<file path="src/rtl/llc_bus_snoop_responder_if.sv">
// rtl/llc_bus_snoop_responder_if.sv - LLC request, snoop broadcast/response and completion signals
interface llc_bus_snoop_responder_if #(
    parameter int ADDR_BITS    = 32,
    parameter int NUM_SNOOPERS = 3
);
    logic                      req_valid;
    logic                      req_ready;
    logic [1:0]                req_op;
    logic [ADDR_BITS-1:0]      req_addr;
    logic                      snp_valid;
    logic [1:0]                snp_op;
    logic [ADDR_BITS-1:0]      snp_addr;
    logic [NUM_SNOOPERS-1:0]   snp_rsp_valid;
    logic [2*NUM_SNOOPERS-1:0] snp_rsp;
    logic                      wb_done;
    logic                      rsp_valid;
    logic [1:0]                rsp_result;
    logic                      rsp_timeout;
    logic [15:0]               hitm_count;

    // LLC plus peer caches: everything around the responder
    modport master (
        output req_valid, req_op, req_addr, snp_rsp_valid, snp_rsp, wb_done,
        input  req_ready, snp_valid, snp_op, snp_addr, rsp_valid, rsp_result, rsp_timeout, hitm_count
    );

    modport slave (
        input  req_valid, req_op, req_addr, snp_rsp_valid, snp_rsp, wb_done,
        output req_ready, snp_valid, snp_op, snp_addr, rsp_valid, rsp_result, rsp_timeout, hitm_count
    );
endinterface

</file>
<file path="src/rtl/llc_bus_snoop_responder.sv">
// rtl/llc_bus_snoop_responder.sv - bus-side snoop broadcast, response merge, writeback wait and memory latency
module llc_bus_snoop_responder #(
    parameter int ADDR_BITS     = 32,
    parameter int NUM_SNOOPERS  = 3,
    parameter int SNOOP_TIMEOUT = 15,
    parameter int MEM_LATENCY   = 4
) (
    input  logic                      clk,
    input  logic                      rst_n,
    llc_bus_snoop_responder_if.slave  bus
);
    typedef enum logic [2:0] {
        S_IDLE, S_SNOOP, S_COLLECT, S_WAIT_WB, S_MEM, S_DONE
    } state_t;

    localparam logic [1:0] OP_READ   = 2'b00;
    localparam logic [1:0] OP_WRITE  = 2'b01;
    localparam logic [1:0] OP_INVAL  = 2'b10;
    localparam logic [1:0] OP_RWIM   = 2'b11;
    localparam logic [1:0] RES_HIT   = 2'b00;
    localparam logic [1:0] RES_HITM  = 2'b01;
    localparam logic [1:0] RES_NOHIT = 2'b10;

    localparam int TW = $clog2(SNOOP_TIMEOUT + 1);
    localparam int MW = $clog2(MEM_LATENCY + 1);
    localparam logic [TW-1:0] TMO_LAST = TW'(SNOOP_TIMEOUT - 1);
    localparam logic [MW-1:0] MEM_LAST = MW'(MEM_LATENCY - 1);

    state_t                  state_q, state_d;
    logic [1:0]              op_q, op_d;
    logic [ADDR_BITS-1:0]    addr_q, addr_d;
    logic [NUM_SNOOPERS-1:0] mask_q, mask_d;
    logic                    hit_q, hit_d;
    logic                    hitm_q, hitm_d;
    logic [TW-1:0]           timer_q, timer_d;
    logic [MW-1:0]           mem_cnt_q, mem_cnt_d;
    logic [1:0]              res_q, res_d;
    logic                    tmo_q, tmo_d;
    logic [1:0]              rsp_result_q, rsp_result_d;
    logic                    rsp_timeout_q, rsp_timeout_d;
    logic [15:0]             hitm_count_q, hitm_count_d;

    logic [NUM_SNOOPERS-1:0] new_mask;
    logic                    new_hit, new_hitm;
    logic                    mask_all, collect_exit;
    logic [1:0]              merged;
    logic                    accept;

    assign accept = (state_q == S_IDLE) && bus.req_valid;

    // First strobe from each snooper wins; repeats are masked off
    always_comb begin
        new_mask = '0;
        new_hit  = hit_q;
        new_hitm = hitm_q;
        if (state_q == S_COLLECT) begin
            new_mask = bus.snp_rsp_valid & ~mask_q;
            for (int i = 0; i < NUM_SNOOPERS; i++) begin
                if (new_mask[i]) begin
                    case (bus.snp_rsp[2*i +: 2])
                        RES_HIT:  new_hit  = 1'b1;
                        RES_HITM: new_hitm = 1'b1;
                        default:  ;
                    endcase
                end
            end
        end
        mask_all     = &(mask_q | new_mask);
        collect_exit = (state_q == S_COLLECT) && (mask_all || (timer_q == TMO_LAST));
        merged       = new_hitm ? RES_HITM : (new_hit ? RES_HIT : RES_NOHIT);
    end

    always_ff @(posedge clk or negedge rst_n) begin
        if (!rst_n) state_q <= S_IDLE;
        else        state_q <= state_d;
    end

    always_comb begin
        state_d = state_q;
        case (state_q)
            S_IDLE:    if (bus.req_valid) state_d = (bus.req_op == OP_WRITE) ? S_MEM : S_SNOOP;
            S_SNOOP:   state_d = S_COLLECT;
            S_COLLECT: begin
                if (collect_exit) begin
                    if (merged == RES_HITM && (op_q == OP_READ || op_q == OP_RWIM)) state_d = S_WAIT_WB;
                    else if (op_q == OP_INVAL)                                      state_d = S_DONE;
                    else                                                            state_d = S_MEM;
                end
            end
            S_WAIT_WB: if (bus.wb_done) state_d = S_MEM;
            S_MEM:     if (mem_cnt_q == MEM_LAST) state_d = S_DONE;
            S_DONE:    state_d = S_IDLE;
            default:   state_d = S_IDLE;
        endcase
    end

    always_comb begin
        bus.req_ready = (state_q == S_IDLE);
        bus.snp_valid = (state_q == S_SNOOP);
        bus.rsp_valid = (state_q == S_DONE);
    end

    always_comb begin
        op_d          = op_q;
        addr_d        = addr_q;
        mask_d        = mask_q;
        hit_d         = hit_q;
        hitm_d        = hitm_q;
        timer_d       = timer_q;
        res_d         = res_q;
        tmo_d         = tmo_q;
        rsp_result_d  = rsp_result_q;
        rsp_timeout_d = rsp_timeout_q;
        hitm_count_d  = hitm_count_q;
        mem_cnt_d     = (state_q == S_MEM) ? mem_cnt_q + 1'b1 : '0;

        // WRITE skips COLLECT, so the NOHIT/no-timeout defaults set here are what it reports
        if (accept) begin
            op_d    = bus.req_op;
            addr_d  = bus.req_addr;
            mask_d  = '0;
            hit_d   = 1'b0;
            hitm_d  = 1'b0;
            timer_d = '0;
            res_d   = RES_NOHIT;
            tmo_d   = 1'b0;
        end

        if (state_q == S_COLLECT) begin
            mask_d  = mask_q | new_mask;
            hit_d   = new_hit;
            hitm_d  = new_hitm;
            timer_d = timer_q + 1'b1;
            if (collect_exit) begin
                res_d = merged;
                tmo_d = ~mask_all;
            end
        end

        if (state_q == S_DONE) begin
            rsp_result_d  = res_q;
            rsp_timeout_d = tmo_q;
            if (res_q == RES_HITM && hitm_count_q != 16'hFFFF) hitm_count_d = hitm_count_q + 16'd1;
        end
    end

    always_ff @(posedge clk or negedge rst_n) begin
        if (!rst_n) begin
            op_q          <= '0;
            addr_q        <= '0;
            mask_q        <= '0;
            hit_q         <= 1'b0;
            hitm_q        <= 1'b0;
            timer_q       <= '0;
            mem_cnt_q     <= '0;
            res_q         <= RES_NOHIT;
            tmo_q         <= 1'b0;
            rsp_result_q  <= RES_NOHIT;
            rsp_timeout_q <= 1'b0;
            hitm_count_q  <= '0;
        end else begin
            op_q          <= op_d;
            addr_q        <= addr_d;
            mask_q        <= mask_d;
            hit_q         <= hit_d;
            hitm_q        <= hitm_d;
            timer_q       <= timer_d;
            mem_cnt_q     <= mem_cnt_d;
            res_q         <= res_d;
            tmo_q         <= tmo_d;
            rsp_result_q  <= rsp_result_d;
            rsp_timeout_q <= rsp_timeout_d;
            hitm_count_q  <= hitm_count_d;
        end
    end

    // The new result shows during the DONE cycle itself and is held afterwards
    assign bus.rsp_result  = (state_q == S_DONE) ? res_q : rsp_result_q;
    assign bus.rsp_timeout = (state_q == S_DONE) ? tmo_q : rsp_timeout_q;
    assign bus.snp_op      = op_q;
    assign bus.snp_addr    = addr_q;
    assign bus.hitm_count  = hitm_count_q;
endmodule

</file>
<file path="src/flat_wrapper.sv">
// flat-port wrapper written by rule: the top's interface ports become plain ports
module llc_bus_snoop_responder_flat 
#(
    parameter int ADDR_BITS     = 32,
    parameter int NUM_SNOOPERS  = 3,
    parameter int SNOOP_TIMEOUT = 15,
    parameter int MEM_LATENCY   = 4
)
  (clk, rst_n, bus_req_valid, bus_req_op, bus_req_addr, bus_snp_rsp_valid, bus_snp_rsp, bus_wb_done, bus_req_ready, bus_snp_valid, bus_snp_op, bus_snp_addr, bus_rsp_valid, bus_rsp_result, bus_rsp_timeout, bus_hitm_count);
  llc_bus_snoop_responder_if #(.ADDR_BITS(ADDR_BITS), .NUM_SNOOPERS(NUM_SNOOPERS)) bus_i ();
  input  logic clk;
  input  logic rst_n;
  input wire logic [$bits(bus_i.req_valid)-1:0] bus_req_valid;
  input wire logic [$bits(bus_i.req_op)-1:0] bus_req_op;
  input wire logic [$bits(bus_i.req_addr)-1:0] bus_req_addr;
  input wire logic [$bits(bus_i.snp_rsp_valid)-1:0] bus_snp_rsp_valid;
  input wire logic [$bits(bus_i.snp_rsp)-1:0] bus_snp_rsp;
  input wire logic [$bits(bus_i.wb_done)-1:0] bus_wb_done;
  output wire logic [$bits(bus_i.req_ready)-1:0] bus_req_ready;
  output wire logic [$bits(bus_i.snp_valid)-1:0] bus_snp_valid;
  output wire logic [$bits(bus_i.snp_op)-1:0] bus_snp_op;
  output wire logic [$bits(bus_i.snp_addr)-1:0] bus_snp_addr;
  output wire logic [$bits(bus_i.rsp_valid)-1:0] bus_rsp_valid;
  output wire logic [$bits(bus_i.rsp_result)-1:0] bus_rsp_result;
  output wire logic [$bits(bus_i.rsp_timeout)-1:0] bus_rsp_timeout;
  output wire logic [$bits(bus_i.hitm_count)-1:0] bus_hitm_count;
  assign bus_i.req_valid = bus_req_valid;
  assign bus_i.req_op = bus_req_op;
  assign bus_i.req_addr = bus_req_addr;
  assign bus_i.snp_rsp_valid = bus_snp_rsp_valid;
  assign bus_i.snp_rsp = bus_snp_rsp;
  assign bus_i.wb_done = bus_wb_done;
  assign bus_req_ready = bus_i.req_ready;
  assign bus_snp_valid = bus_i.snp_valid;
  assign bus_snp_op = bus_i.snp_op;
  assign bus_snp_addr = bus_i.snp_addr;
  assign bus_rsp_valid = bus_i.rsp_valid;
  assign bus_rsp_result = bus_i.rsp_result;
  assign bus_rsp_timeout = bus_i.rsp_timeout;
  assign bus_hitm_count = bus_i.hitm_count;
  llc_bus_snoop_responder #(.ADDR_BITS(ADDR_BITS), .NUM_SNOOPERS(NUM_SNOOPERS), .SNOOP_TIMEOUT(SNOOP_TIMEOUT), .MEM_LATENCY(MEM_LATENCY)) u_core (.clk(clk), .rst_n(rst_n), .bus(bus_i));
endmodule
</file>
<file path="config.mk">
export PLATFORM = asap7
export DESIGN_NAME = llc_bus_snoop_responder_flat
export DESIGN_NICKNAME = d
export VERILOG_FILES = /design/src/rtl/llc_bus_snoop_responder_if.sv /design/src/rtl/llc_bus_snoop_responder.sv /design/src/flat_wrapper.sv
export SDC_FILE = /design/constraint.sdc
export NUM_CORES = 1
export LEC_CHECK = 0
export BUFFER_PORTS_ARGS = -buffer_cell BUFx2_ASAP7_75t_R
export CORE_ASPECT_RATIO = 1.1
export CORE_MARGIN = 1
export CORE_UTILIZATION = 54
export CORNER = TC
export CTS_CLUSTER_DIAMETER = 5
export DETAILED_ROUTE_END_ITERATION = 7
export PLACE_DENSITY = 0.83
export SYNTH_ARGS = -nofsm -noshare
export SYNTH_HDL_FRONTEND = slang
export SYNTH_SLANG_ARGS = --single-unit
</file>
<file path="constraint.sdc">
# times in ps, capacitances in fF
create_clock -name clk -period 344 [get_ports clk]
set_input_delay 34.4 -clock clk [delete_from_list [all_inputs] [get_ports clk]]
set_output_delay 34.4 -clock clk [all_outputs]
set_load 1 [all_outputs]
</file>
<file path="asap7_excerpts/config.mk">
# Excerpt of asap7/config.mk
# A value set with ?= is a default, which the design's own settings replace.
export DONT_USE_CELLS          = *x1p*_ASAP7* *xp*_ASAP7*
export DONT_USE_CELLS          += SDF* ICG*
export IO_PLACER_H             ?= M4
export IO_PLACER_V             ?= M5
export MIN_ROUTING_LAYER       ?= M2
export MIN_CLK_ROUTING_LAYER   ?= M4
export MAX_ROUTING_LAYER       ?= M7
</file>
<file path="asap7_excerpts/tech.lef">
# Excerpt of asap7/lef/asap7_tech_1x_201209.lef
LAYER M2
  TYPE ROUTING ;
  DIRECTION HORIZONTAL ;
  WIDTH 0.018 ;
  PITCH 0.045 0.036 ;
END M2
LAYER M3
  TYPE ROUTING ;
  DIRECTION VERTICAL ;
  PITCH 0.036 ;
  WIDTH 0.018 ;
END M3
LAYER M4
  TYPE ROUTING ;
  DIRECTION HORIZONTAL ;
  PITCH 0.048 ;
  WIDTH 0.024 ;
END M4
LAYER M5
  TYPE ROUTING ;
  DIRECTION VERTICAL ;
  PITCH 0.048 ;
  WIDTH 0.024 ;
END M5
LAYER M6
  TYPE ROUTING ;
  DIRECTION HORIZONTAL ;
  PITCH 0.064 ;
  WIDTH 0.032 ;
END M6
LAYER M7
  TYPE ROUTING ;
  DIRECTION VERTICAL ;
  PITCH 0.064 ;
  WIDTH 0.032 ;
  TYPE ROUTING ;
  DIRECTION VERTICAL ;
END M7
# Excerpt of asap7/lef/asap7sc7p5t_28_R_1x_220121a.lef
SITE asap7sc7p5t
  CLASS CORE ;
  SIZE 0.054 BY 0.270 ;
END asap7sc7p5t
</file>
<file path="asap7_excerpts/setRC.tcl">
# Excerpt of asap7/setRC.tcl
# kohm/um and fF/um, for estimates until the routed wires are extracted.
set_layer_rc -layer M2 -resistance 4.62311E-02 -capacitance 1.84542E-01
set_layer_rc -layer M3 -resistance 3.63251E-02 -capacitance 1.53955E-01
set_layer_rc -layer M4 -resistance 2.03083E-02 -capacitance 1.89434E-01
set_layer_rc -layer M5 -resistance 1.93005E-02 -capacitance 1.71593E-01
set_layer_rc -layer M6 -resistance 1.18619E-02 -capacitance 1.76146E-01
set_layer_rc -layer M7 -resistance 1.25311E-02 -capacitance 1.47030E-01
set_wire_rc -signal -resistance 3.23151E-02 -capacitance 1.73323E-01
set_wire_rc -clock -resistance 5.13971E-02 -capacitance 1.44549E-01
</file>
<file path="asap7_excerpts/cells.lib">
/* An excerpt, not the whole library; the values are those that the flow read. It holds, for a
   selection of cell families, the type with the most instances after synthesis of the first run.
   Some cells of the worst setup path after synthesis of the first run are included. Some of that
   path's arcs have their delay table, with only the index points near the path's slews and loads.
   Of an arc's conditions, only those that set its delay on the path are kept. Further tables are
   examples, with their first few index points only. Units and nominal conditions, the same in each
   file, are given once. Everything else is left out. */
/* asap7/lib/NLDM/asap7sc7p5t_AO_RVT_TT_nldm_211120.lib.gz */
library (asap7sc7p5t_AO_RVT_TT_nldm_211120) {
  delay_model : table_lookup;
  capacitive_load_unit (1,ff);
  leakage_power_unit : "1pW";
  time_unit : "1ps";
  voltage_unit : "1V";
  input_threshold_pct_fall : 50;
  input_threshold_pct_rise : 50;
  nom_temperature : 25;
  nom_voltage : 0.7;
  output_threshold_pct_fall : 50;
  output_threshold_pct_rise : 50;
  slew_lower_threshold_pct_fall : 10;
  slew_lower_threshold_pct_rise : 10;
  slew_upper_threshold_pct_fall : 90;
  slew_upper_threshold_pct_rise : 90;
  operating_conditions (PVT_0P7V_25C) {
    process : 1;
    temperature : 25;
    voltage : 0.7;
  }
  cell (AO21x1_ASAP7_75t_R) {
    area : 0.08748;
    leakage_power () {
      value : 121.333;
    }
    pin (Y) {
      direction : output;
      function : "(A1 * A2) + (B)";
      max_capacitance : 46.08;
    }
    pin (A1) {
      direction : input;
      capacitance : 0.556025;
      rise_capacitance : 0.556025;
      fall_capacitance : 0.547479;
    }
    pin (A2) {
      direction : input;
      capacitance : 0.57002;
      rise_capacitance : 0.57002;
      fall_capacitance : 0.56961;
    }
    pin (B) {
      direction : input;
      capacitance : 0.570737;
      rise_capacitance : 0.56451;
      fall_capacitance : 0.570737;
    }
  }
}
/* asap7/lib/NLDM/asap7sc7p5t_INVBUF_RVT_TT_nldm_220122.lib.gz */
library (asap7sc7p5t_INVBUF_RVT_TT_nldm_211120) {
  lu_table_template (delay_template_7x7_x1) {
    variable_1 : input_net_transition;
    variable_2 : total_output_net_capacitance;
  }
  cell (BUFx2_ASAP7_75t_R) {
    area : 0.0729;
    leakage_power () {
      value : 136.426;
    }
    pin (Y) {
      direction : output;
      function : "A";
      max_capacitance : 92.16;
    }
    pin (A) {
      direction : input;
      capacitance : 0.534279;
      rise_capacitance : 0.534279;
      fall_capacitance : 0.53423;
    }
  }
  cell (BUFx6f_ASAP7_75t_R) {
    area : 0.1458;
    pin (Y) {
      direction : output;
      function : "A";
      max_capacitance : 184.32;
      timing () {
        related_pin : "A";
        timing_sense : positive_unate;
        timing_type : combinational;
        cell_fall (delay_template_7x7_x1) {
          index_1 ("20, 40");
          index_2 ("5.76, 11.52, 23.04");
          values ( \
            "23.4789, 27.2467, 33.9522", \
            "29.6023, 33.501, 40.2615" \
          );
        }
      }
    }
    pin (A) {
      direction : input;
      capacitance : 1.20287;
      rise_capacitance : 1.20169;
      fall_capacitance : 1.20287;
    }
  }
  cell (INVx1_ASAP7_75t_R) {
    area : 0.04374;
    leakage_power () {
      value : 51.1588;
    }
    pin (Y) {
      direction : output;
      function : "!A";
      max_capacitance : 46.08;
    }
    pin (A) {
      direction : input;
      capacitance : 0.619928;
      rise_capacitance : 0.619928;
      fall_capacitance : 0.619647;
    }
  }
}
/* asap7/lib/NLDM/asap7sc7p5t_OA_RVT_TT_nldm_211120.lib.gz */
library (asap7sc7p5t_OA_RVT_TT_nldm_211120) {
  lu_table_template (delay_template_7x7_x1) {
    variable_1 : input_net_transition;
    variable_2 : total_output_net_capacitance;
  }
  cell (OAI21x1_ASAP7_75t_R) {
    area : 0.11664;
    pin (Y) {
      direction : output;
      function : "(!A1 * !A2) + (!B)";
      max_capacitance : 46.08;
      timing () {
        related_pin : "A2";
        timing_sense : negative_unate;
        timing_type : combinational;
        cell_rise (delay_template_7x7_x1) {
          index_1 ("10, 20");
          index_2 ("1.44, 2.88");
          values ( \
            "14.5349, 20.1832", \
            "17.2087, 22.8561" \
          );
        }
      }
    }
    pin (A1) {
      direction : input;
      capacitance : 1.1124;
      rise_capacitance : 1.1124;
      fall_capacitance : 1.09705;
    }
    pin (A2) {
      direction : input;
      capacitance : 0.952497;
      rise_capacitance : 0.952497;
      fall_capacitance : 0.952422;
    }
    pin (B) {
      direction : input;
      capacitance : 1.25069;
      rise_capacitance : 1.24855;
      fall_capacitance : 1.25069;
    }
  }
}
/* asap7/lib/NLDM/asap7sc7p5t_SEQ_RVT_TT_nldm_220123.lib */
library (asap7sc7p5t_SEQ_RVT_TT_nldm_220123) {
  lu_table_template (delay_template_7x7) {
    variable_1 : input_net_transition;
    variable_2 : total_output_net_capacitance;
  }
  power_lut_template (passive_power_template_7x1) {
    variable_1 : input_transition_time;
  }
  cell (DFFASRHQNx1_ASAP7_75t_R) {
    area : 0.37908;
    leakage_power () {
      value : 288.555;
    }
    pin (QN) {
      direction : output;
      function : "IQN";
      max_capacitance : 46.08;
      timing () {
        related_pin : "CLK";
        timing_sense : non_unate;
        timing_type : rising_edge;
        cell_fall (delay_template_7x7) {
          index_1 ("5, 10, 20");
          index_2 ("1.44, 2.88, 5.76");
          values ( \
            "58.133, 67.2161, 80.6453", \
            "59.8579, 68.9454, 82.3745", \
            "63.2169, 72.3062, 85.7377" \
          );
        }
      }
    }
    pin (CLK) {
      direction : input;
      capacitance : 0.462899;
      rise_capacitance : 0.462899;
      fall_capacitance : 0.461096;
      internal_power () {
        when : "(!D * !RESETN * !SETN * !QN)";
        rise_power (passive_power_template_7x1) {
          index_1 ("5, 10");
          values ( \
            "0.267014, 0.264108" \
          );
        }
      }
    }
    pin (D) {
      direction : input;
      capacitance : 0.561679;
      rise_capacitance : 0.561679;
      fall_capacitance : 0.558755;
    }
    pin (RESETN) {
      direction : input;
      capacitance : 0.73979;
      rise_capacitance : 0.73979;
      fall_capacitance : 0.737324;
    }
    pin (SETN) {
      direction : input;
      capacitance : 1.07945;
      rise_capacitance : 1.07724;
      fall_capacitance : 1.07945;
    }
    ff (IQN,IQNN) {
      clear : "!SETN";
      clocked_on : "CLK";
      next_state : "!D";
      preset : "!RESETN";
    }
  }
}
/* asap7/lib/NLDM/asap7sc7p5t_SIMPLE_RVT_TT_nldm_211120.lib.gz */
library (asap7sc7p5t_SIMPLE_RVT_TT_nldm_211120) {
  lu_table_template (delay_template_7x7_x1) {
    variable_1 : input_net_transition;
    variable_2 : total_output_net_capacitance;
  }
  cell (AND3x1_ASAP7_75t_R) {
    area : 0.08748;
    leakage_power () {
      value : 100.76;
    }
    pin (Y) {
      direction : output;
      function : "(A * B * C)";
      max_capacitance : 46.08;
    }
    pin (A) {
      direction : input;
      capacitance : 0.589755;
      rise_capacitance : 0.589102;
      fall_capacitance : 0.589755;
    }
    pin (B) {
      direction : input;
      capacitance : 0.553015;
      rise_capacitance : 0.553015;
      fall_capacitance : 0.541101;
    }
    pin (C) {
      direction : input;
      capacitance : 0.55229;
      rise_capacitance : 0.55229;
      fall_capacitance : 0.539277;
    }
  }
  cell (OR3x1_ASAP7_75t_R) {
    area : 0.08748;
    pin (Y) {
      direction : output;
      function : "(A) + (B) + (C)";
      max_capacitance : 46.08;
      timing () {
        related_pin : "C";
        timing_sense : positive_unate;
        timing_type : combinational;
        cell_rise (delay_template_7x7_x1) {
          index_1 ("10, 20");
          index_2 ("1.44, 2.88, 5.76");
          values ( \
            "19.159, 25.0419, 36.5235", \
            "22.2542, 28.1275, 39.6234" \
          );
        }
      }
    }
    pin (A) {
      direction : input;
      capacitance : 0.591509;
      rise_capacitance : 0.591509;
      fall_capacitance : 0.589412;
    }
    pin (B) {
      direction : input;
      capacitance : 0.553062;
      rise_capacitance : 0.541743;
      fall_capacitance : 0.553062;
    }
    pin (C) {
      direction : input;
      capacitance : 0.553348;
      rise_capacitance : 0.540973;
      fall_capacitance : 0.553348;
    }
  }
  cell (XNOR2x1_ASAP7_75t_R) {
    area : 0.17496;
    pin (Y) {
      direction : output;
      function : "(A * B) + (!A * !B)";
      max_capacitance : 46.08;
      timing () {
        related_pin : "B";
        timing_sense : positive_unate;
        timing_type : combinational;
        when : "A";
        cell_rise (delay_template_7x7_x1) {
          index_1 ("10, 20");
          index_2 ("0.72, 1.44");
          values ( \
            "20.511, 22.589", \
            "22.8288, 24.8575" \
          );
        }
      }
    }
    pin (A) {
      direction : input;
      capacitance : 1.51956;
      rise_capacitance : 1.48636;
      fall_capacitance : 1.51956;
    }
    pin (B) {
      direction : input;
      capacitance : 1.51635;
      rise_capacitance : 1.50544;
      fall_capacitance : 1.51635;
    }
  }
}
</file>
Use of the excerpt's cells after synthesis of the first run
instances and area
  cell              count  area (um^2)
  DFFASRHQNx1       71     26.915
  INVx1             70     3.062
  AND3x1            44     3.849
  AO21x1            37     3.237
  BUFx2             16     1.166
  OR3x1             12     1.050
  XNOR2x1           7      1.225
  OAI21x1           7      0.816
  BUFx6f            2      0.292
  other types (28)  94     10.366
  all cells         360    51.978

Cell delays on the worst setup path before layout of the first run
No wires, ideal clock.

start of the path
  kind = register to register
  clock arrival at the launching flip-flop = 0.0 ps

arc by arc
  cell         pins       edges         slew at the input (ps)  output load (fF)  arc delay (ps)
  DFFASRHQNx1  CLK -> QN  rise -> fall  0.0                     3.99              70.7
  OR5x1        B -> Y     fall -> fall  45.2                    1.20              51.9
  BUFx6f       A -> Y     fall -> fall  20.1                    6.13              23.8
  OR4x1        B -> Y     fall -> fall  11.8                    1.52              40.2
  OAI21x1      A2 -> Y    fall -> rise  20.0                    2.19              20.1
  BUFx6f       A -> Y     rise -> rise  32.8                    6.79              26.1
  OR3x1        C -> Y     rise -> rise  14.9                    1.51              20.9
  XNOR2x1      B -> Y     rise -> rise  16.7                    0.56              21.6

end of the path
  arrival = 275.4 ps
  data required time = 318.0 ps
  setup slack = 42.6 ps

==> reports/results.md, run 1 <==
| Metric | Value | Unit |
| --- | --- | --- |
| Clock slew seen by the registers of the worst setup and hold paths | 34 | ps |
| Summed negative setup slack over all endpoints | 0 | ps |
| Global-route usage over all layers | 0.1027 | - |
| # Max-Cap Violations | 0 | - |
| TritonCTS clock tree | built | - |
| Gpl congestion | 0.5319 | - |
| Area growth from synthesis to layout | 32.26 | % |
| Share of total power consumed by net switching | 0.3641 | - |
| M3 wire length | 580 | um |
| Area leader, netlist | DFFASRHQNx1 | - |
| Starting density of the core | 0.5602 | - |
| Die span in x | 11.35 | um |
| Endpoint of the worst setup timing path | bus_rsp_timeout | - |
| Post-route setup slack | 16.12 | ps |
| Setup slack, reg-to-reg | 23 | ps |
| Capturing point of the worst reg2reg path | u_core.bus.hitm_count[14] | - |
| Number of filler instances in the final layout | 462 | - |
| Hold/Removal Path Class | primary input to flop | - |
| Total clock sinks | 71 | - |
| First-pass GRT wire length | 1826 | um |
| Final clock skew | 5.628 | ps |
| Count of mapped cells out of synthesis | 360 | - |
| Clk pwr share | 0.169 | - |
| Area of combinational cells with multiple inputs | 20.28 | sq um |
| Final hold violation count | 0 | - |
| Worst Tran Pin Value | 138.7 | ps |
| Worst-case reg-to-reg path depth | 5 | - |
| Leading register cell type out of synthesis | DFFASRHQNx1 | - |
| Launching element type of the critical path | flop | - |
| Share of final-layout standard cells stronger than drive strength 1 | 0.3644 | - |
| Final count of pins violating max slew | 0 | - |
| Routed wl M4 | 125 | um |
| Cell internal power dissipation | 618.4 | uW |
| Count of different cell masters after synthesis | 37 | - |
| Routed length per placed instance | 1.704 | um |
| Number of top-level design ports | 103 | - |
| H-tree Lvls | 3 | - |
| Switch Pwr | 354.2 | uW |
| Number of warning messages in the yosys log | 1 | - |
| Post-layout instance area | 68.74 | sq um |
| Total clock buffers created by CTS | 9 | - |
| Post-route M2 wirelength | 343 | um |
| Origin of the worst setup path | u_core.state_q[0] | - |
| Result of the run | completed | - |
| Via density | 6.211 | - |
| Clock latency at the later pin of the worst-skew pair | 65 | ps |
| Worst hold slack across all endpoints | 7.769 | ps |
| Share of power burned in combinational logic | 0.462 | - |
| Number of buffer cells added on primary ports | 102 | - |
| Summed instance area of the synthesized netlist | 51.98 | sq um |
| Portion of the post-synthesis area used by sequential elements | 0.5178 | - |
| Mean instance size in the synthesized netlist | 0.1444 | sq um |
| Root buf cell | BUFx2 | - |
| Placed inst area | 64.08 | sq um |
| Core Footprint | 92.79 | sq um |
| Shortest period the worst path allows | 327.9 | ps |
| Standby leakage power | 47.97 | nW |
| Remaining Overflow, GRT | 0 | - |
| Synthesis-stage register bit count | 71 | - |
| Area of the die | 139.5 | sq um |
| Dominant cells by area after synthesis | DFFASRHQNx1, AND3x1, AO21x1, INVx1, XNOR2x1 | - |
| Maximum ir drop on the vdd rail | 4.485 | mV |
| Setup crit end kind | output pin | - |
| Post-synth ARST share | 1.000 | - |
| Residual antenna-violating net count after detailed routing | 0 | - |
| Routed wire length | 1113 | um |
| Largest net degree at the start of global routing | 45 | - |
| Slowest cell on the critical path | DFFASRHQNx1 | - |
| Final worst-path cycle share | 0.9531 | - |
| Diodes inserted | 0 | - |
| Pre-CTS setup slack | 30.09 | ps |
| Maximum fanout along the worst path | 8 | - |
| Remaining DRCs | 0 | - |
| Via count of the first global-routing pass | 4,032 | - |
| Final number of setup-violating endpoints | 0 | - |
| Most frequent cell after synthesis | DFFASRHQNx1 | - |
| Power per unit of standard cell area | 14,150 | nW/um^2 |
| Area share of the leading cell type in the synthesized netlist | 0.5178 | - |
| Type of the worst setup path | flop to output pin | - |
| Cell Chain, Critical Path | BUFx3, OR3x2, INVx1, AND2x2, AOI21x1, BUFx2 | - |
| Initial detailed-routing violation count | 192 | - |
| Critical path data required time | 310 | ps |
| Site Rows | 37 | - |
| Worst slew slack as a fraction of its limit | 0.5667 | - |
| Die boundary height | 12.29 | um |
| Routed vias | 4,056 | - |
| Upper clock frequency limit | 3050 | MHz |
| Most numerous cell types in the synthesized netlist | DFFASRHQNx1, INVx1, AND3x1 | - |
| Fraction of the core area covered by cells at the end of the flow | 0.7409 | - |
| Buffer levels on the longest clock path | 2 | - |
| Largest stage delay on the critical path | 71 | ps |
| Drt first pass iters | 4 | - |
| Critical register-to-register path startpoint | u_core.bus.hitm_count[6] | - |
| DP HPWL | 801.4 | um |
| Layout Nets | 621 | - |
| FF/Latch Area | 26.91 | sq um |
| Critical path arrival | 293 | ps |
| Sequential cell fraction of total power | 0.369 | - |
| RSZ-0062 raised after global routing | no | - |
metrics by stage:
step,total power [mW],std cells
final,0.9726,653
after CTS,0.9721,651
after global routing,1.009,653
after floorplan,0.6840,430
after detailed placement,0.8030,597
after global placement,0.7969,597
cell usage in the layout (no fill, tap or decap), types with 2 or more instances in the layout:
master	instances
NOR2x1	5
AOI21x1	5
OR2x2	3
BUFx6f	2
BUFx8	4
OA21x2	8
INVx1	70
TIEHIx1	71
AND3x1	44
AO22x1	2
NAND2x1	11
OR3x1	11
BUFx3	10
BUFx2	151
XNOR2x1	7
OAI21x1	7
OR5x1	6
XNOR2x2	7
AND4x1	7
OR3x2	2
AND2x2	12
DFFASRHQNx1	71
OR4x2	2
AO33x2	2
OR4x1	8
AO21x1	37
area by class of cell:
cell class / count / area share
clock inverters: 1 / 0.001273
well taps: 74 / 0.03139
tie cells: 71 / 0.04517
clock buffers: 15 / 0.02375
flip-flops and latches: 71 / 0.3915
inverters: 71 / 0.04539
multi-input cells: 197 / 0.2950
repair buffers: 153 / 0.1665
routing by layer:
layer,GRT usage,share of wire,vias up
M1,-,-,1535
M2,0.2107,0.31,2141
M3,0.2160,0.52,308
M4,0.03877,0.11,72
M5,0.03961,0.056,0
M6,0,0,0
M7,0,0,-
logic make-up after synthesis:
kind of cell	Yosys count	synth area share
AOI/OAI and AO/OA	68	0.1374
xor gates and xnor gates	15	0.04825
buffers and inverters	91	0.09144
DFF	71	0.5178
other	1	0.0008415
and+or+nand+nor	114	0.2042
flip-flops by register name (all words and copies together), names as in the netlist:
name and flops:
u_core.rsp_result_q 2, u_core.timer_q 4, u_core.tmo_q 1, u_core.bus.hitm_count 16, u_core.bus.snp_addr 32, u_core.mem_cnt_q 3
u_core.res_q 2, u_core.mask_q 3, u_core.rsp_timeout_q 1, u_core.bus.snp_op 2, u_core.state_q 3, u_core.hit_q 1
u_core.hitm_q 1
worst min-delay path by stage:
stage,startpoint,endpoint,slack (ps),cells after the start
3_3_place_gp,u_core.rsp_timeout_q,u_core.rsp_timeout_q,55,1
3_5_place_dp,u_core.rsp_timeout_q,u_core.rsp_timeout_q,57,1
6_report,bus_snp_rsp_valid[2],u_core.mask_q[2],8,4
4_1_cts,bus_snp_rsp_valid[1],u_core.mask_q[1],2,4
5_1_grt,bus_snp_rsp_valid[2],u_core.mask_q[2],2,4
2_1_floorplan,rst_n,u_core.res_q[1],8,0
power by group through the flow:
| stage | clock network [mW] | registers (mW) | logic [mW] |
|---|---|---|---|
| after floorplan | 0 | 0.361 | 0.323 |
| after global placement | 0 | 0.368 | 0.429 |
| after detailed placement | 0 | 0.370 | 0.433 |
| after CTS | 0.165 | 0.359 | 0.448 |
| after global routing | 0.173 | 0.363 | 0.472 |
| final | 0.164 | 0.359 | 0.449 |
repair_timing:
item                                    4_1_cts  5_1_grt
hold buffers                                 37        2
setup buffers                                 1        0
endpoints found under the setup margin        3        1
hold endpoints to repair                     61        6
gates resized for setup                       0        1
worst max-delay path, delay by kind of cell (launching register included):
family	cells	cell delay (ps)
and+or+nand+nor	2	73
buffers and inverters	3	72
DFF	1	71
AOI/OAI and AO/OA	1	11
Note: power is estimated with default switching activity, not from simulation.
==> run 2: changes to the inputs <==
PLACE_DENSITY = 0.82   (was 0.83)
==> reports/results.md, run 2 (same netlist as run 1, synthesis figures left out) <==
| Metric | Value | Unit | Delta |
| --- | --- | --- | --- |
| Result of the run | completed | - |  |
| Number of buffer cells added on primary ports | 102 | - | unchanged |
| Final worst-path cycle share | 0.9592 | - | +0.006077 |
| Cell Chain, Critical Path | BUFx3, OR3x1, INVx1, AND2x2, AOI21x1, BUFx2 | - |  |
| Initial detailed-routing violation count | 128 | - | -33% |
| Worst slew slack as a fraction of its limit | 0.6818 | - | +0.1151 |
| Routed wire length | 1097 | um | -1.4% |
| Global-route usage over all layers | 0.1014 | - | -0.001320 |
| Setup crit end kind | output pin | - |  |
| Final hold violation count | 0 | - | unchanged |
| Largest stage delay on the critical path | 68 | ps | -3 ps |
| Critical register-to-register path startpoint | u_core.bus.hitm_count[6] | - |  |
| Clock latency at the later pin of the worst-skew pair | 65 | ps | about the same |
| Die boundary height | 12.29 | um | unchanged |
| Routed vias | 4,074 | - | +0.44% |
| Capturing point of the worst reg2reg path | u_core.bus.hitm_count[14] | - |  |
| Maximum ir drop on the vdd rail | 4.927 | mV | +9.9% |
| Commonest cells after routing, fill and taps aside | BUFx2, DFFASRHQNx1, TIEHIx1, INVx1, AND3x1 | - |  |
| Number of flip-flops in the largest register | 32 | - | unchanged |
| Core Footprint | 92.79 | sq um | unchanged |
| Upper clock frequency limit | 3031 | MHz | -0.63% |
| Total clock buffers created by CTS | 9 | - | unchanged |
| Final clock skew | 5.418 | ps | -0.2105 ps |
| H-tree Lvls | 3 | - | unchanged |
| Final number of setup-violating endpoints | 0 | - | unchanged |
| TritonCTS clock tree | built | - |  |
| Remaining Overflow, GRT | 0 | - | unchanged |
| Via count of the first global-routing pass | 4,033 | - | +0.025% |
| Launching element type of the critical path | flop | - |  |
| # Max-Cap Violations | 0 | - | unchanged |
| Buffer levels on the longest clock path | 2 | - | unchanged |
| Hold/Removal Path Class | primary input to flop | - |  |
| Type of the worst setup path | flop to output pin | - |  |
| Slowest cell on the critical path | DFFASRHQNx1 | - |  |
| Remaining DRCs | 0 | - | unchanged |
| Worst-case reg-to-reg path depth | 5 | - | unchanged |
| Standby leakage power | 47.74 | nW | -0.48% |
| Starting density of the core | 0.5602 | - | unchanged |
| Routed length per placed instance | 1.667 | um | -2.2% |
| Residual antenna-violating net count after detailed routing | 0 | - | unchanged |
| Area of the die | 139.5 | sq um | unchanged |
| Clock slew seen by the registers of the worst setup and hold paths | 36 | ps | about the same |
| Root buf cell | BUFx2 | - |  |
| First-pass GRT wire length | 1811 | um | -0.82% |
| Share of final-layout standard cells stronger than drive strength 1 | 0.3682 | - | +0.003729 |
| Critical path arrival | 296 | ps | +2 ps |
| Number of top-level design ports | 103 | - | unchanged |
| Via density | 6.191 | - | -0.32% |
| Launch instance of the worst min-delay path | bus_req_valid | - |  |
| Die span in x | 11.35 | um | unchanged |
| Terminating pin of the worst hold path | u_core.bus.snp_op[0] | - |  |
| Layout Nets | 626 | - | +0.81% |
| Number of instances on the worst hold path | 3 | - | -1 |
| Summed negative setup slack over all endpoints | 0 | ps | unchanged |
| Post-CTS sizing | 0 | - | unchanged |
| Gpl congestion | 0.5212 | - | -2.0% |
| Power per unit of standard cell area | 13,840 | nW/um^2 | -2.2% |
| Worst Tran Pin Value | 101.8 | ps | -36.84 ps |
| Drt first pass iters | 3 | - | -1 |
| DP HPWL | 787.2 | um | -1.8% |
| Diodes inserted | 0 | - | unchanged |
| Largest net degree at the start of global routing | 49 | - | +8.9% |
| Area growth from synthesis to layout | 32.31 | % | about the same |
| Maximum fanout along the worst path | 8 | - | unchanged |
| Critical path data required time | 310 | ps | about the same |
| Total clock sinks | 71 | - | unchanged |
| Worst hold slack across all endpoints | 7.895 | ps | +0.1263 ps |
| Setup slack, reg-to-reg | 21 | ps | -2 ps |
| Site Rows | 37 | - | unchanged |
| Most frequent standard cell in the layout excluding fill and tap cells | BUFx2 | - |  |
| Final count of pins violating max slew | 0 | - | unchanged |
| Shortest period the worst path allows | 330.0 | ps | +2.090 ps |
-- run 2: per-stage QoR --
| stage | std cells | area [sq um] | power (mW) | setup WS (ps) | util |
|---|---|---|---|---|---|
| 6_report | 658 | 68.77 | 0.9520 | 14.03 | 0.7412 |
| 5_1_grt | 658 | 68.77 | 0.9904 | -1.002 | 0.7412 |
| 4_1_cts | 655 | 68.54 | 0.9511 | 5.755 | 0.7387 |
| 3_5_place_dp | 597 | 64.02 | 0.8011 | 31.29 | 0.6900 |
| 3_3_place_gp | 597 | 64.02 | 0.7949 | 36.98 | 0.6900 |
| 2_1_floorplan | 430 | 55.04 | 0.6840 | 42.60 | - |
-- run 2: layer usage --
layer  track usage  wire length, um  share of wire
M7               0                0              0
M2          0.2081              352           0.32
M3          0.2147              573           0.52
M5         0.04675               66          0.060
M6               0                0              0
M4         0.02841              104          0.095
-- run 2: layout make-up --
cell class | instances | area [sq um]
Tie cell | 71 | 3.106
Multi-Input combinational cell | 197 | 20.27
Inverter | 71 | 3.120
Tap cell | 74 | 2.158
Clock buffer | 12 | 1.108
Timing Repair Buffer | 158 | 11.77
Sequential cell | 71 | 26.91
Clock inverter | 4 | 0.3353
Fill cell | 482 | 24.01
-- run 2: power by group --
part	switching (mW)	leakage [nW]	internal, mW
Sequential	0.0401	11.4	0.318
Clock	0.0884	1.61	0.0564
Combinational	0.229	34.8	0.220
Total	0.357	47.7	0.595
-- run 2: timing repair --
item	4_1_cts	5_1_grt
setup buffers	1	1
hold buffers	41	2
setup endpoints to repair	3	1
endpoints found under the hold margin	60	3
-- run 2: worst max-delay path: cells and delay by family, from the launching register on --
kind	cells	cell delay [ps]
flops	1	68
compound gates	1	10
simple gates	2	76
buf+inv	3	74
-- run 2: how the worst max path moves through the flow --
stage / startpoint / to / depth (start not counted)
4_1_cts: u_core.state_q[0] / bus_rsp_timeout / 6
6_report: u_core.state_q[0] / bus_rsp_timeout / 6
2_1_floorplan: u_core.bus.hitm_count[1] / u_core.bus.hitm_count[10] / 7
5_1_grt: u_core.state_q[0] / bus_rsp_timeout / 6
3_3_place_gp: u_core.bus.hitm_count[6] / u_core.bus.hitm_count[8] / 5
3_5_place_dp: u_core.bus.hitm_count[6] / u_core.bus.hitm_count[14] / 5
==> run 3: changes to the inputs <==
PLACE_DENSITY = unset   (was 0.82)
PLACE_DENSITY_LB_ADDON = 0.08   (was unset)
==> reports/results.md, run 3 (same netlist as run 1, synthesis figures left out) <==
| Metric | Value | Unit | Delta |
| --- | --- | --- | --- |
| Post-route insts no fill | 653 | - | -0.76% |
| Total clock sinks | 71 | - | unchanged |
| Final worst-path cycle share | 0.9476 | - | -0.01157 |
| Layout Nets | 621 | - | -0.80% |
| Dpl cells | 598 | - | +0.17% |
| Area of combinational cells with multiple inputs | 20.28 | sq um | about the same |
| Global-route usage over all layers | 0.09711 | - | -0.004246 |
| Pwr Total | 953.8 | uW | +0.19% |
| Drt first pass iters | 2 | - | -1 |
| Diodes inserted | 0 | - | unchanged |
| Largest net degree at the start of global routing | 39 | - | -20% |
| Upper clock frequency limit | 3068 | MHz | +1.2% |
| Number of filler instances in the final layout | 513 | - | +6.4% |
| Sequential cell fraction of total power | 0.376 | - | about the same |
| Critical path data required time | 310 | ps | about the same |
| Power per unit of standard cell area | 13,930 | nW/um^2 | +0.62% |
| Total clock buffers created by CTS | 9 | - | unchanged |
| Clk pwr share | 0.155 | - | +0.003 |
| Result of the run | completed | - |  |
| Share of power burned in combinational logic | 0.469 | - | -0.003 |
| Setup crit end kind | output pin | - |  |
| Critical path arrival | 292 | ps | -4 ps |
| Final number of setup-violating endpoints | 0 | - | unchanged |
| Die boundary height | 12.29 | um | unchanged |
| Largest stage delay on the critical path | 70 | ps | +2 ps |
| Number of top-level design ports | 103 | - | unchanged |
| Buffer levels on the longest clock path | 2 | - | unchanged |
| Core Footprint | 92.79 | sq um | unchanged |
| Most frequent standard cell in the layout excluding fill and tap cells | BUFx2 | - |  |
| FF/Latch Area | 26.91 | sq um | unchanged |
| Number of buffer cells added on primary ports | 102 | - | unchanged |
| Final count of pins violating max slew | 0 | - | unchanged |
| Final hold violation count | 0 | - | unchanged |
| Fraction of the core area covered by cells at the end of the flow | 0.7381 | - | -0.003143 |
| Slowest cell on the critical path | DFFASRHQNx1 | - |  |
| Standby leakage power | 47.54 | nW | -0.41% |
| Root buf cell | BUFx2 | - |  |
| Site Rows | 37 | - | unchanged |
| Worst Tran Pin Value | 180.9 | ps | +79.09 ps |
| Routed vias | 4,023 | - | -1.3% |
| Clock latency at the later pin of the worst-skew pair | 63 | ps | -2 ps |
| Shortest period the worst path allows | 326.0 | ps | -3.979 ps |
| Summed negative setup slack over all endpoints | 0 | ps | unchanged |
| Worst hold slack across all endpoints | 8.930 | ps | +1.034 ps |
| Clock slew seen by the registers of the worst setup and hold paths | 33 | ps | -3 ps |
| Cell internal power dissipation | 602.9 | uW | +1.4% |
| Worst slew slack as a fraction of its limit | 0.4347 | - | -0.2472 |
| Via count of the first global-routing pass | 3,911 | - | -3.0% |
| Switch Pwr | 350.9 | uW | -1.8% |
| Launching element type of the critical path | flop | - |  |
| Maximum fanout along the worst path | 8 | - | unchanged |
| Routed length per placed instance | 1.617 | um | -3.0% |
| Via density | 6.161 | - | -0.50% |
| Remaining Overflow, GRT | 0 | - | unchanged |
| Die span in x | 11.35 | um | unchanged |
| Area of the die | 139.5 | sq um | unchanged |
| H-tree Lvls | 3 | - | unchanged |
| Cell Chain, Critical Path | BUFx3, OR3x2, INVx1, AND2x2, AOI21x1, BUFx2 | - |  |
| Type of the worst setup path | flop to output pin | - |  |
| Routed wire length | 1056 | um | -3.7% |
| Area growth from synthesis to layout | 31.75 | % |  |
| Share of total power consumed by net switching | 0.3679 | - | -0.007588 |
| DP HPWL | 774.1 | um | -1.7% |
| Remaining DRCs | 0 | - | unchanged |
| Initial detailed-routing violation count | 102 | - | -20% |
| Gpl congestion | 0.5357 | - | +2.8% |
| Residual antenna-violating net count after detailed routing | 0 | - | unchanged |
| Starting density of the core | 0.5602 | - | unchanged |
| Maximum ir drop on the vdd rail | 5.046 | mV | +2.4% |
| Share of final-layout standard cells stronger than drive strength 1 | 0.3644 | - | -0.003729 |
| Commonest cells after routing, fill and taps aside | BUFx2, DFFASRHQNx1, TIEHIx1, INVx1, AND3x1 | - |  |
| TritonCTS clock tree | built | - |  |
| Number of flip-flops in the largest register | 32 | - | unchanged |
| First-pass GRT wire length | 1744 | um | -3.7% |
| RSZ-0062 raised after global routing | no | - |  |
| # Max-Cap Violations | 0 | - | unchanged |
| Final clock skew | 5.740 | ps | +0.3219 ps |
| Hold/Removal Path Class | primary input to flop | - |  |
==> run 3: cell count changes in the layout (fill, tap and decap cells not counted) <==
| cell | delta |
|---|---|
| BUFx2 | -4 |
| BUFx8 | +1 |
| INVx4 | -1 |
| INVx5 | -1 |
| OR3x1 | -1 |
| OR3x2 | +1 |
==> run 3: worst max-delay path: cells and delay by family (launching register included) <==
kind                   cells  cell delay, ps
and+or+nand+nor            2              73
buffers and inverters      3              73
DFF                        1              70
AOI/OAI and AO/OA          1              10
==> run 3: area by class of cell <==
type | instances | area share
timing repair buffer | 153 | 0.1665
inverter | 71 | 0.04556
tap | 74 | 0.03151
tie | 71 | 0.04535
multi-input combinational | 197 | 0.2961
clock buffer | 14 | 0.01980
sequential | 71 | 0.3930
clock inverter | 2 | 0.002129
==> run 3: final timing paths <==
kind                       slack (ps)                     start  cells after the start                   endpoint
max                                18         u_core.state_q[0]                      6            bus_rsp_timeout
min                                 9      bus_snp_rsp_valid[2]                      4           u_core.mask_q[2]
max reg2reg                        28  u_core.bus.hitm_count[6]                      5  u_core.bus.hitm_count[14]
min reg2reg                        55      u_core.rsp_timeout_q                      1       u_core.rsp_timeout_q
max in group asynchronous         236                     rst_n                      3    u_core.bus.snp_addr[11]
min in group asynchronous          11                     rst_n                      2           u_core.mask_q[1]
==> run 3: routing by layer <==
| layer | wire length (um) | share of wire | GRT usage | vias to the layer above |
|---|---|---|---|---|
| M7 | 0 | 0 | 0 | - |
| M3 | 543 | 0.51 | 0.2016 | 287 |
| M2 | 332 | 0.31 | 0.2007 | 2124 |
| M5 | 60 | 0.057 | 0.03603 | 2 |
| M4 | 120 | 0.11 | 0.03966 | 73 |
| M1 | - | - | - | 1537 |
| M6 | 0 | 0 | 0 | 0 |
==> run 3: what timing repair did <==
action | 4_1_cts | 5_1_grt
setup buffers | 1 | 0
endpoints found under the setup margin | 3 | 1
hold buffers | 37 | 1
resized for setup | 0 | 1
endpoints found under the hold margin | 54 | 1
==> run 3: power by group through the flow <==
stage	combinational, mW	clock (mW)	sequential (mW)
2_1_floorplan	0.323	0	0.361
3_3_place_gp	0.429	0	0.368
3_5_place_dp	0.433	0	0.369
4_1_cts	0.448	0.150	0.359
5_1_grt	0.471	0.156	0.363
6_report	0.448	0.148	0.359
==> run 3: metrics by stage <==
stage / instance area (sq um) / setup WS [ps]
final: 68.48 / 18.01
after global routing: 68.48 / 6.918
after CTS: 68.39 / 6.808
after detailed placement: 64.11 / 33.42
after global placement: 64.11 / 37.49
after floorplan: 55.04 / 42.60
